--- config.mk ---
export PLATFORM = asap7
export DESIGN_NAME = camera_capture
export DESIGN_NICKNAME = d
export VERILOG_FILES = /design/src/rtl/camera_capture_pkg.sv /design/src/rtl/camera_capture.sv
export SDC_FILE = /design/constraint.sdc
export NUM_CORES = 1
export LEC_CHECK = 0
export BUFFER_PORTS_ARGS = -buffer_cell BUFx2_ASAP7_75t_R
export CAP_MARGIN = 20
export CORE_MARGIN = 1
export CORE_UTILIZATION = 53
export CORNER = TC
export DETAILED_ROUTE_END_ITERATION = 10
export PLACE_DENSITY = 0.77
export SETUP_SLACK_MARGIN = 30.0
export SLEW_MARGIN = 25
export SYNTH_ARGS = -nofsm -noshare
export SYNTH_HDL_FRONTEND = slang
export SYNTH_SLANG_ARGS = --single-unit
--- constraint.sdc ---
# times in ps, capacitances in fF
create_clock -name writeClk -period 230 [get_ports writeClk]
set_input_delay 11.5 -clock writeClk [delete_from_list [all_inputs] [get_ports writeClk]]
set_output_delay 11.5 -clock writeClk [all_outputs]
set_load 0.5 [all_outputs]
--- src/rtl/camera_capture_pkg.sv ---
// Shared definitions for the camera capture path: active frame geometry,
// capture FSM encoding and saturating counter helpers. The frame buffer and
// VGA timing blocks import the same geometry.
package camera_capture_pkg;

  localparam int unsigned H_ACTIVE = 640;
  localparam int unsigned V_ACTIVE = 480;

  typedef enum logic [1:0] {
    SYNC_WAIT  = 2'd0,
    FRAME_IDLE = 2'd1,
    LINE       = 2'd2,
    SKIP       = 2'd3
  } cap_state_e;

  function automatic logic [9:0] sat_inc_col(input logic [9:0] v);
    return (v == 10'h3FF) ? v : v + 10'd1;
  endfunction

  function automatic logic [8:0] sat_inc_row(input logic [8:0] v);
    return (v == 9'h1FF) ? v : v + 9'd1;
  endfunction

endpackage

--- src/rtl/camera_capture.sv ---
// OV7670 capture front end: registers the camera bus, pairs bytes into RGB565
// pixels and emits one write per pixel inside the active window.
//
// state      | meaning
// -----------+-----------------------------------------------------------
// SYNC_WAIT  | between frames or after reset; waits for a VSYNC fall
// FRAME_IDLE | capturing frame, horizontal blanking (HREF low)
// LINE       | capturing frame, HREF high, bytes being paired
// SKIP       | frame rejected at its VSYNC fall; waits for VSYNC rise
//
// Pipeline: pins -> input regs -> pair stage -> output regs, so a low byte
// sampled at edge k produces a write strobe after edge k+2.
module camera_capture
  import camera_capture_pkg::*;
#(
  parameter int unsigned H_ACTIVE = camera_capture_pkg::H_ACTIVE,
  parameter int unsigned V_ACTIVE = camera_capture_pkg::V_ACTIVE
) (
  input  logic        writeClk,
  input  logic        reset,
  input  logic [7:0]  camD,
  input  logic        camHref,
  input  logic        camVsync,
  input  logic        captureEn,
  output logic [9:0]  inX,
  output logic [8:0]  inY,
  output logic        writeEn,
  output logic [15:0] pixelIn,
  output logic        frameDone,
  output logic [7:0]  frameCount,
  output logic [8:0]  lineCount
);

  logic [7:0]  dD_q;
  logic        dHref_q;
  logic        dVsync_q;
  logic        vsync_dly_q;

  cap_state_e  state_q, state_d;

  logic        phase_q;
  logic [7:0]  hi_q;
  logic [9:0]  col_q;
  logic [8:0]  row_q;

  logic        pend_vld_q;
  logic [15:0] pend_pix_q;
  logic [9:0]  pend_x_q;
  logic [8:0]  pend_y_q;

  logic [9:0]  inX_q;
  logic [8:0]  inY_q;
  logic        writeEn_q;
  logic [15:0] pixelIn_q;
  logic        frameDone_q;
  logic [7:0]  frameCount_q;
  logic [8:0]  lineCount_q;

  logic        vsync_fall;
  logic        vsync_rise;
  logic        byte_en;
  logic        line_exit;
  logic        frame_end;
  logic        in_window;

  assign vsync_fall = vsync_dly_q & ~dVsync_q;
  assign vsync_rise = ~vsync_dly_q & dVsync_q;
  assign in_window  = (32'(col_q) < H_ACTIVE) && (32'(row_q) < V_ACTIVE);

  // Single register stage on the camera bus plus a delayed VSYNC for edge detect.
  always_ff @(posedge writeClk) begin
    if (reset) begin
      dD_q        <= 8'd0;
      dHref_q     <= 1'b0;
      dVsync_q    <= 1'b0;
      vsync_dly_q <= 1'b0;
    end else begin
      dD_q        <= camD;
      dHref_q     <= camHref;
      dVsync_q    <= camVsync;
      vsync_dly_q <= dVsync_q;
    end
  end

  // FSM state register.
  always_ff @(posedge writeClk) begin
    if (reset) state_q <= SYNC_WAIT;
    else       state_q <= state_d;
  end

  // Next state plus datapath strobes; captureEn only matters at the VSYNC fall.
  always_comb begin
    state_d   = state_q;
    byte_en   = 1'b0;
    line_exit = 1'b0;
    frame_end = 1'b0;
    case (state_q)
      SYNC_WAIT: begin
        if (vsync_fall) state_d = captureEn ? FRAME_IDLE : SKIP;
      end
      FRAME_IDLE: begin
        if (vsync_rise) begin
          state_d   = SYNC_WAIT;
          frame_end = 1'b1;
        end else if (dHref_q) begin
          state_d = LINE;
          byte_en = 1'b1;
        end
      end
      LINE: begin
        if (vsync_rise) begin
          state_d   = SYNC_WAIT;
          frame_end = 1'b1;
        end else if (dHref_q) begin
          byte_en = 1'b1;
        end else begin
          state_d   = FRAME_IDLE;
          line_exit = 1'b1;
        end
      end
      SKIP: begin
        if (vsync_rise) state_d = SYNC_WAIT;
      end
      default: state_d = SYNC_WAIT;
    endcase
  end

  // Byte pairing, column/row position and the pair stage feeding the outputs.
  always_ff @(posedge writeClk) begin
    if (reset) begin
      phase_q    <= 1'b0;
      hi_q       <= 8'd0;
      col_q      <= 10'd0;
      row_q      <= 9'd0;
      pend_vld_q <= 1'b0;
      pend_pix_q <= 16'd0;
      pend_x_q   <= 10'd0;
      pend_y_q   <= 9'd0;
    end else begin
      pend_vld_q <= byte_en & phase_q & in_window;
      if (byte_en && phase_q) begin
        pend_pix_q <= {hi_q, dD_q};
        pend_x_q   <= col_q;
        pend_y_q   <= row_q;
      end
      if (vsync_fall) begin
        col_q   <= 10'd0;
        row_q   <= 9'd0;
        phase_q <= 1'b0;
      end else if (line_exit) begin
        // an unpaired high byte is simply forgotten here
        col_q   <= 10'd0;
        phase_q <= 1'b0;
        row_q   <= sat_inc_row(row_q);
      end else if (byte_en) begin
        phase_q <= ~phase_q;
        if (!phase_q) hi_q  <= dD_q;
        else          col_q <= sat_inc_col(col_q);
      end
    end
  end

  // Frame-buffer write port; position and pixel hold between strobes.
  always_ff @(posedge writeClk) begin
    if (reset) begin
      writeEn_q <= 1'b0;
      inX_q     <= 10'd0;
      inY_q     <= 9'd0;
      pixelIn_q <= 16'd0;
    end else begin
      writeEn_q <= pend_vld_q;
      if (pend_vld_q) begin
        inX_q     <= pend_x_q;
        inY_q     <= pend_y_q;
        pixelIn_q <= pend_pix_q;
      end
    end
  end

  // End-of-frame pulse and frame statistics.
  always_ff @(posedge writeClk) begin
    if (reset) begin
      frameDone_q  <= 1'b0;
      frameCount_q <= 8'd0;
      lineCount_q  <= 9'd0;
    end else begin
      frameDone_q <= frame_end;
      if (frame_end) begin
        frameCount_q <= frameCount_q + 8'd1;
        lineCount_q  <= row_q;
      end
    end
  end

  assign inX        = inX_q;
  assign inY        = inY_q;
  assign writeEn    = writeEn_q;
  assign pixelIn    = pixelIn_q;
  assign frameDone  = frameDone_q;
  assign frameCount = frameCount_q;
  assign lineCount  = lineCount_q;

endmodule

==> flow_metrics.tcl, run 1 <==
set metrics [dict create \
    wl_per_cell_um 1.66 \
    drtIter0Drc 117 \
    synth_warnings 1 \
    start_util_pct 53.9 \
    whs_ps 12.8 \
    ys_types 31 \
    cpMaxStageDelayCell "DFFHQNx1" \
    status "finished, violations left" \
    clock-skew-final_ps 5.94 \
    diodes 0 \
    cp-start-kind "flop" \
    cts_buffers 17 \
    worstPathCellList "BUFx3 -> XOR2x2 -> AND3x4 -> BUFx6f -> NAND2x1 -> OA211x2" \
    path_max_fanout 8 \
    cp-end-kind "flop" \
    clock_latency_ps 84 \
    synth_area_um2 80.3 \
    grt-ovfl-total 0 \
    root_buffer "BUFx4" \
    hold_viol 0 \
    grt_pass1_wl_mm 2.39 \
    htreeDepth 4 \
    p_int_uw 1260 \
    dieArea_um2 205 \
    cpPeakStageDelay_ps 59 \
    dp_hpwl_um 935 \
    drc_errors 0 \
    cts_buffer_depth 2 \
    fp-row-count 45 \
    via_count 5575 \
    p_clk_share_pct 49.7 \
    drv_slew 0 \
    switching_power_uw 339 \
    drive_gt1_share_pct 48.7 \
    cp.required_ps 305 \
    hold_path.class "primary input to flop" \
    worst_slew_pin_slew_ps 101 \
    p_leak_uw 0.113 \
    pwr-share-comb_pct 6.5 \
    syn_nets 621 \
    wl_mm 1.45 \
    critical_path_class "flop to flop" \
    post-place-ws_ps -13.9 \
    ir_worst_vdd_mv 6.81 \
    grt_pass1_vias 5403 \
    nFillCells 683 \
    slew_headroom_pct 68.4 \
    die_h_um 14.3 \
    grt_max_degree 88 \
    maxCapViolations 0 \
    avgSynthCellArea_um2 0.132 \
    cts_tree "built" \
    min_period_ps 237 \
    grtUsageTotal_pct 8.76 \
    area_growth_pct 28.9 \
    die_w_um 14.3 \
    arrival_ps 312 \
    fin_crit_sh_pct 103 \
    core_area_um2 149 \
    synth.ff_latch_count 131 \
    grt_setup_unrepaired "true" \
    via_per_inst 6.38 \
    io_pins 67 \
    worst_slack_ps -6.99 \
    p_total_uw 1600 \
    ant_nets 0 \
    power_density_nw_per_um2 15500 \
    critPathBufInv 2 \
    switching_share_pct 21.2 \
    p_seq_share_pct 43.8 \
    critPathTopFamily "flip-flops" \
    seq_area_frac_synth_pct 47.5 \
    layout.nets 784 \
    fmax_mhz 4220 \
    place.gp.congestion 0.531 \
    synthCells 608 \
    port_buffers 66 \
    setup_viol 46 \
    cts.sinks 131 \
    firstDrtPassIters 4 \
    violations "negative setup slack" \
    cts.clk_slew.worst_paths_ps 15 \
]
[path summary, 6_finish.rpt]
path	start	to	cells after the start	slack, ps
worst max-delay path	state_q[0]	lineCount[3]	6	-7
worst min-delay path	captureEn	state_q[1]	5	13
worst max register to register	state_q[0]	lineCount[3]	6	-7
worst min register to register	dD_q[2]	hi_q[2]	2	71
[routing by layer]
layer	track usage, %	part of all wire (%)	wire [um]
M7	0	0	0
M4	3.33	8.3	120
M5	2.63	2.5	36
M3	17.5	49	713
M6	0	0	0
M2	19.2	40	576
[sequential cells by signal, indices dropped and copies added, names as in the netlist, 2 cells and up]
register / cells
pend_pix_q: 16
dD_q: 8
row_q: 9
state_q: 2
inX: 10
pend_x_q: 10
frameCount: 8
pixelIn: 16
inY: 9
hi_q: 8
col_q: 10
lineCount: 9
pend_y_q: 9
[tightest hold or removal path: stages]
cell      delay (ps)
BUFx2             13
BUFx2             16
BUFx2             16
AND5x1            41
AOI211x1          12
[synthesized netlist by cell type, drive strengths merged]
| cell type | n | area [um^2] |
|---|---|---|
| DFFHQN | 131 | 38.2 |
| INV | 120 | 5.25 |
| OA211 | 94 | 11.0 |
| NAND2 | 89 | 7.79 |
| BUF | 41 | 3.40 |
| AND2 | 19 | 1.66 |
| OR3 | 14 | 1.22 |
| AND3 | 13 | 1.14 |
| OR4 | 13 | 1.33 |
| AO21 | 12 | 1.05 |
| NOR2 | 8 | 0.700 |
| OAI21 | 7 | 0.816 |
| OR2 | 7 | 0.612 |
| OA21 | 6 | 0.612 |
| AND5 | 5 | 0.583 |
| AO31 | 5 | 1.17 |
| AOI211 | 5 | 0.875 |
| XNOR2 | 4 | 0.656 |
| AND4 | 3 | 0.321 |
| OR5 | 3 | 0.350 |
| AO211 | 2 | 0.467 |
| NOR3 | 2 | 0.321 |
| XOR2 | 2 | 0.321 |
| AOI21 | 1 | 0.117 |
| AOI221 | 1 | 0.204 |
| OA31 | 1 | 0.219 |
[cell usage in the layout, fill, tap and decap left out, drive strengths merged]
cell type	Yosys	final
BUF	41	211
DFFHQN	131	131
INV	120	126
OA211	94	94
NAND2	89	89
AND2	19	19
OR3	14	14
OR4	13	13
AND3	13	13
AO21	12	12
NOR2	8	8
OAI21	7	7
OR2	7	7
OA21	6	6
AOI211	5	5
AO31	5	5
AND5	5	5
XNOR2	4	4
OR5	3	3
AND4	3	3
XOR2	2	2
AO211	2	2
NOR3	2	2
OA31	1	1
AOI221	1	1
AOI21	1	1
[area by class of cell]
cell class / count / area, um^2 / share of cell area, %
Clock inverter: 6 / 0.569 / 0.549
Multi-Input combinational cell: 316 / 35.2 / 34.0
Timing Repair Buffer: 185 / 16.0 / 15.5
Sequential cell: 131 / 38.2 / 36.9
Tap cell: 90 / 2.62 / 2.54
Inverter: 120 / 5.39 / 5.21
Clock buffer: 26 / 5.51 / 5.32
[through the flow]
step	instances	instance area, um^2	TNS, ps	util [%]
6_report	874	104	-173	69.5
5_1_grt	874	104	-567	69.5
3_5_place_dp	771	90.1	-151	60.5
3_3_place_gp	771	90.1	-58.9	60.5
2_1_floorplan	608	82.3	-592	-
4_1_cts	866	102	-70.2	68.6
[kinds of logic (layout without fill, tap and decap cells)]
group                  after synthesis  after routing  share of synthesized area [%]
AND/OR/NAND/NOR                    176            176                           19.9
buffers and inverters              161            337                           10.8
AO/OA/AOI/OAI                      134            134                           20.5
flip-flops                         131            131                           47.5
XOR/XNOR                             6              6                           1.22
[timing repair]
item                                    CTS  global route
gates resized for setup                  27            16
hold buffers                             47             0
endpoints found under the hold margin    18             0
endpoints found under the setup margin   85            89
pin swaps                                33            13
setup buffers                            13             7
gates cloned                              3             1
[power groups by stage]
stage               combinational, uW  clock, uW  sequential (uW)
CTS                              99.7        800              700
floorplan                        65.2          0              720
detailed placement               78.6          0              720
finish                            104        795              700
global placement                 77.2          0              720
global route                      109        822              700
Power figures use the tool's default switching activity.
==> inputs of run 2 (changes only) <==
--- a/config.mk
+++ b/config.mk
@@ -5,12 +5,13 @@
 export SDC_FILE = /design/constraint.sdc
 export NUM_CORES = 1
 export LEC_CHECK = 0
+export ABC_CLOCK_PERIOD_IN_PS = 230
 export BUFFER_PORTS_ARGS = -buffer_cell BUFx2_ASAP7_75t_R
-export CAP_MARGIN = 20
 export CORE_MARGIN = 1
 export CORE_UTILIZATION = 53
 export CORNER = TC
 export DETAILED_ROUTE_END_ITERATION = 10
+export GPL_TIMING_DRIVEN = 0
 export PLACE_DENSITY = 0.77
 export SETUP_SLACK_MARGIN = 30.0
 export SLEW_MARGIN = 25
==> run 2 against run 1 <==
Compared with the run above:
- the flow still finishes with violations (negative setup slack)
- critical endpoint is now col_q[8]
- register-to-register slack worse by 9.5 ps
- sequential share of layout area up 0.051 points
- combinational power up 4%
- sequential power about the same
- die area unchanged
- final cell count up 0.69%
==> flow_metrics.tcl, run 2 (synthesis gave the netlist of run 1 again) <==
set metrics [dict create \
    setup_viol 74 \
    final_util_pct 69.5 \
    violations "negative setup slack" \
    place.gp.congestion 0.544 \
    cts_tree "built" \
    clock-skew-final_ps 8.05 \
    p_leak_uw 0.113 \
    ant_nets 0 \
    arrival_ps 321 \
    drv_slew 0 \
    grt-ovfl-total 0 \
    layout.nets 790 \
    wl_per_cell_um 1.81 \
    die_w_um 14.3 \
    htreeDepth 4 \
    power_density_nw_per_um2 14800 \
    cts.clk_slew.worst_paths_ps 15 \
    io_pins 67 \
    p_total_uw 1530 \
    fin_crit_sh_pct 107 \
    status "finished, violations left" \
    reg2reg_depth 5 \
    diodes 0 \
    cp.required_ps 304 \
    grt_pass1_wl_mm 2.52 \
    drive_gt1_share_pct 48.5 \
    hold_path.class "primary input to flop" \
    core_area_um2 149 \
    instances_no_fill 880 \
    whs_path_depth 5 \
    cts.sinks 131 \
    min_period_ps 247 \
    hold_viol 0 \
    maxCapViolations 0 \
    wl_m3_um 800 \
    cts_buffers 17 \
    drtIter0Drc 118 \
    critical_path_class "flop to flop" \
    grt_pass1_vias 5367 \
    drc_errors 0 \
    via_per_inst 6.53 \
    area_growth_pct 28.9 \
    clock_latency_ps 85 \
    root_buffer "BUFx4" \
    cp-start-kind "flop" \
    slew_headroom_pct 75.7 \
    grtUsageTotal_pct 9.48 \
    mostFrequentLayoutCells "BUFx2, DFFHQNx1, INVx1" \
    wl_m2_um 632 \
    grt_max_degree 17 \
    wl_mm 1.59 \
    via_count 5746 \
    fp-row-count 45 \
    cp-end-kind "flop" \
    die_h_um 14.3 \
    path_max_fanout 8 \
    fmax_mhz 4060 \
    cts_buffer_depth 2 \
    post_dp_cell_area_um2 89.7 \
    port_buffers 66 \
    grt_setup_unrepaired "true" \
    ir_worst_vdd_mv 5.00 \
    worst_slack_ps -16.5 \
    dp_hpwl_mm 1.04 \
    final_common_cell "BUFx2" \
    nFillCells 711 \
    wl_m4_um 120 \
    worst_slew_pin_slew_ps 77.7 \
    topRoutingLayerUsed "M5" \
    start_util_pct 53.9 \
    dieArea_um2 205 \
    dp_cells 764 \
    firstDrtPassIters 4 \
    design_area_um2 104 \
]
==> run 2: changes by cell type in the layout (fill, tap and decap cells not counted), moves of 4 or more <==
cell and delta:
BUFx2 +24, BUFx12f +4, NAND2x1 +6, DFFHQNx1 -4
NAND2x2 -6, BUFx3 -27, INVx1 +4, DFFHQNx2 +4
==> run 2: layout make-up <==
type                       instances  area, um^2  area share [%]
sequential                       131        38.3            37.0
multi-input combinational        316        34.8            33.6
timing repair buffer             150        12.3            11.9
inverter                         120        5.29            5.11
buffer                            41        4.84            4.68
clock buffer                      24        4.68            4.52
tap                               90        2.62            2.53
clock inverter                     8       0.744           0.718
==> run 2: metrics by stage <==
| step | TNS [ps] | setup slack, ps | hold slack (ps) |
|---|---|---|---|
| global placement | -1519 | -52.4 | 34.3 |
| CTS | -490 | -13.7 | 10.6 |
| detailed placement | -1596 | -55.1 | 34.3 |
| global route | -924 | -19.0 | 9.83 |
| floorplan | -592 | -26.2 | 7.00 |
| finish | -650 | -16.5 | 12.5 |
==> run 2: path summary, 6_finish.rpt <==
check / startpoint / to / slack, ps
setup reg to reg: state_q[0] / col_q[8] / -17
setup / recovery: state_q[0] / col_q[8] / -17
hold / removal: captureEn / state_q[1] / 13
hold reg to reg: col_q[9] / col_q[9] / 69
==> run 2: power by group <==
group	switching, uW	leakage (uW)	internal, uW	total (uW)
Sequential	6.17	0.0290	693	699
Combinational	50.1	0.0763	58.2	108
Clock	286	0.00784	436	721
==> run 2: repair_timing <==
item,CTS,global route
setup buffers,27,5
pin swaps,18,11
setup endpoints to repair,83,88
hold endpoints to repair,18,0
resized for setup,22,9
cloned,5,0
hold buffers,47,0
==> run 2: critical path, stage by stage (launching register included) <==
cell,delay [ps]
DFFHQNx1,53
BUFx6f,22
XNOR2x1,29
AO211x2,44
OR5x1,49
OA211x2,38
==> run 2: layer usage <==
metal | up-vias | GRT usage [%]
M1 | 2338 | -
M2 | 3065 | 20.7
M3 | 296 | 19.6
M4 | 47 | 2.70
M5 | 0 | 3.09
M6 | 0 | 0
M7 | - | 0
==> inputs of run 3 (changes only) <==
--- a/config.mk
+++ b/config.mk
@@ -13,7 +13,6 @@
 export DETAILED_ROUTE_END_ITERATION = 10
 export GPL_TIMING_DRIVEN = 0
 export PLACE_DENSITY = 0.77
-export SETUP_SLACK_MARGIN = 30.0
 export SLEW_MARGIN = 25
 export SYNTH_ARGS = -nofsm -noshare
 export SYNTH_HDL_FRONTEND = slang
==> run 3 against run 2 <==
Compared with the run above:
- the flow still finishes with violations (negative setup slack)
- highest routed layer unchanged
- combinational power hardly changed
- sequential share of layout area hardly changed
- largest cell class unchanged
- final area is 0.18% lower
- setup slack worse by 1.0 ps
==> flow_metrics.tcl, run 3 (synthesis gave the netlist of run 1 again) <==
set metrics [dict create \
    status "finished, violations left" \
    violations "negative setup slack" \
    maxCapViolations 0 \
    fin_crit_sh_pct 108 \
    wl_m3_um 806 \
    drc_errors 0 \
    cp-end-kind "flop" \
    ir_worst_vdd_mv 4.93 \
    cp.required_ps 299 \
    wl_m4_um 132 \
    via_per_inst 6.52 \
    grt_pass1_vias 5427 \
    drive_gt1_share_pct 48.3 \
    mostFrequentLayoutCells "BUFx2, DFFHQNx1, INVx1" \
    fp-row-count 45 \
    die_h_um 14.3 \
    grt_pass1_wl_mm 2.46 \
    wl_mm 1.59 \
    post-place-ws_ps -55.4 \
    die_w_um 14.3 \
    port_buffers 66 \
    power_density_nw_per_um2 15000 \
    root_buffer "BUFx4" \
    htreeDepth 4 \
    grt_max_degree 17 \
    grt-ovfl-total 0 \
    worst_slew_pin_slew_ps 74.8 \
    setup_viol 73 \
    clock_latency_ps 82 \
    hold_path.class "primary input to flop" \
    topRoutingLayerUsed "M5" \
    start_util_pct 53.9 \
    clock-skew-final_ps 4.84 \
    nFillCells 721 \
    instances_no_fill 883 \
    final_common_cell "BUFx2" \
    path_max_fanout 7 \
    p_leak_uw 0.113 \
    slew_headroom_pct 76.6 \
    cp-start-kind "flop" \
    layout.nets 793 \
    grtUsageTotal_pct 9.19 \
    place.gp.congestion 0.550 \
    cts.sinks 131 \
    arrival_ps 316 \
    cpMaxStageDelayCell "DFFHQNx1" \
    drv_slew 0 \
    cts.clk_slew.worst_paths_ps 15 \
    cts_buffer_depth 2 \
    area_growth_pct 28.6 \
    worst_slack_ps -17.5 \
    io_pins 67 \
    wl_per_cell_um 1.80 \
    core_area_um2 149 \
    dp_hpwl_mm 1.06 \
    grt_setup_unrepaired "true" \
    dieArea_um2 205 \
    via_count 5755 \
    diodes 0 \
    fmax_mhz 4040 \
    whs_ps 13.0 \
    firstDrtPassIters 4 \
    wl_m2_um 615 \
    min_period_ps 248 \
    dp_cells 764 \
    cts_buffers 17 \
    hold_viol 0 \
    worstPathCellList "XNOR2x1 -> AO211x2 -> BUFx6f -> OA31x2 -> OA21x2" \
    drtIter0Drc 120 \
    cts_tree "built" \
    ant_nets 0 \
    critical_path_class "flop to flop" \
    cpPeakStageDelay_ps 65 \
]
## run 3: area by class of cell
cell class,instances,area (um^2),share of cell area [%]
inverters,120,5.28,5.11
flip-flops and latches,131,38.2,37.0
clock buffers,25,4.97,4.81
well taps,90,2.62,2.54
multi-input cells,317,34.6,33.4
plain buffers,36,4.10,3.96
repair buffers,157,12.7,12.3
clock inverters,7,0.846,0.818
## run 3: critical path, delay by kind of cell, from the launching register on
family                 cells  cell delay, ps
AO/OA/AOI/OAI              3              99
XOR/XNOR                   1              38
buffers and inverters      1              29
flip-flops                 1              65
## run 3: through the flow
stage	cell area, um^2	power (uW)	util (%)	setup TNS (ps)
after floorplan	81.5	784	-	-577
after global placement	89.0	799	59.7	-1577
after detailed placement	89.0	800	59.7	-1683
after CTS	101	1550	67.6	-521
after global routing	103	1580	69.4	-1104
final	103	1550	69.4	-755
## run 3: worst paths after layout
path,startpoint,endpoint,slack (ps),cells past startpoint
max,state_q[0],col_q[5],-18,5
min,reset,writeEn,13,6
max reg2reg,state_q[0],col_q[5],-18,5
min reg2reg,row_q[8],row_q[7],69,1
## run 3: layer usage
metal | vias to the layer above | GRT usage [%]
M7 | - | 0
M6 | 0 | 0
M5 | 0 | 3.01
M4 | 51 | 2.81
M3 | 303 | 19.1
M2 | 3056 | 19.7
M1 | 2345 | -
## run 3: power by group
part | internal (uW) | switching (uW)
combinational | 58.9 | 48.8
sequential | 693 | 7.50
clock | 458 | 282
## run 3: what timing repair did
item	4_1_cts	5_1_grt
cloned	4	3
hold buffers	47	0
pin swaps	22	24
hold endpoints to repair	18	0
setup endpoints to repair	64	80
gates resized for setup	16	26
setup buffers	14	24
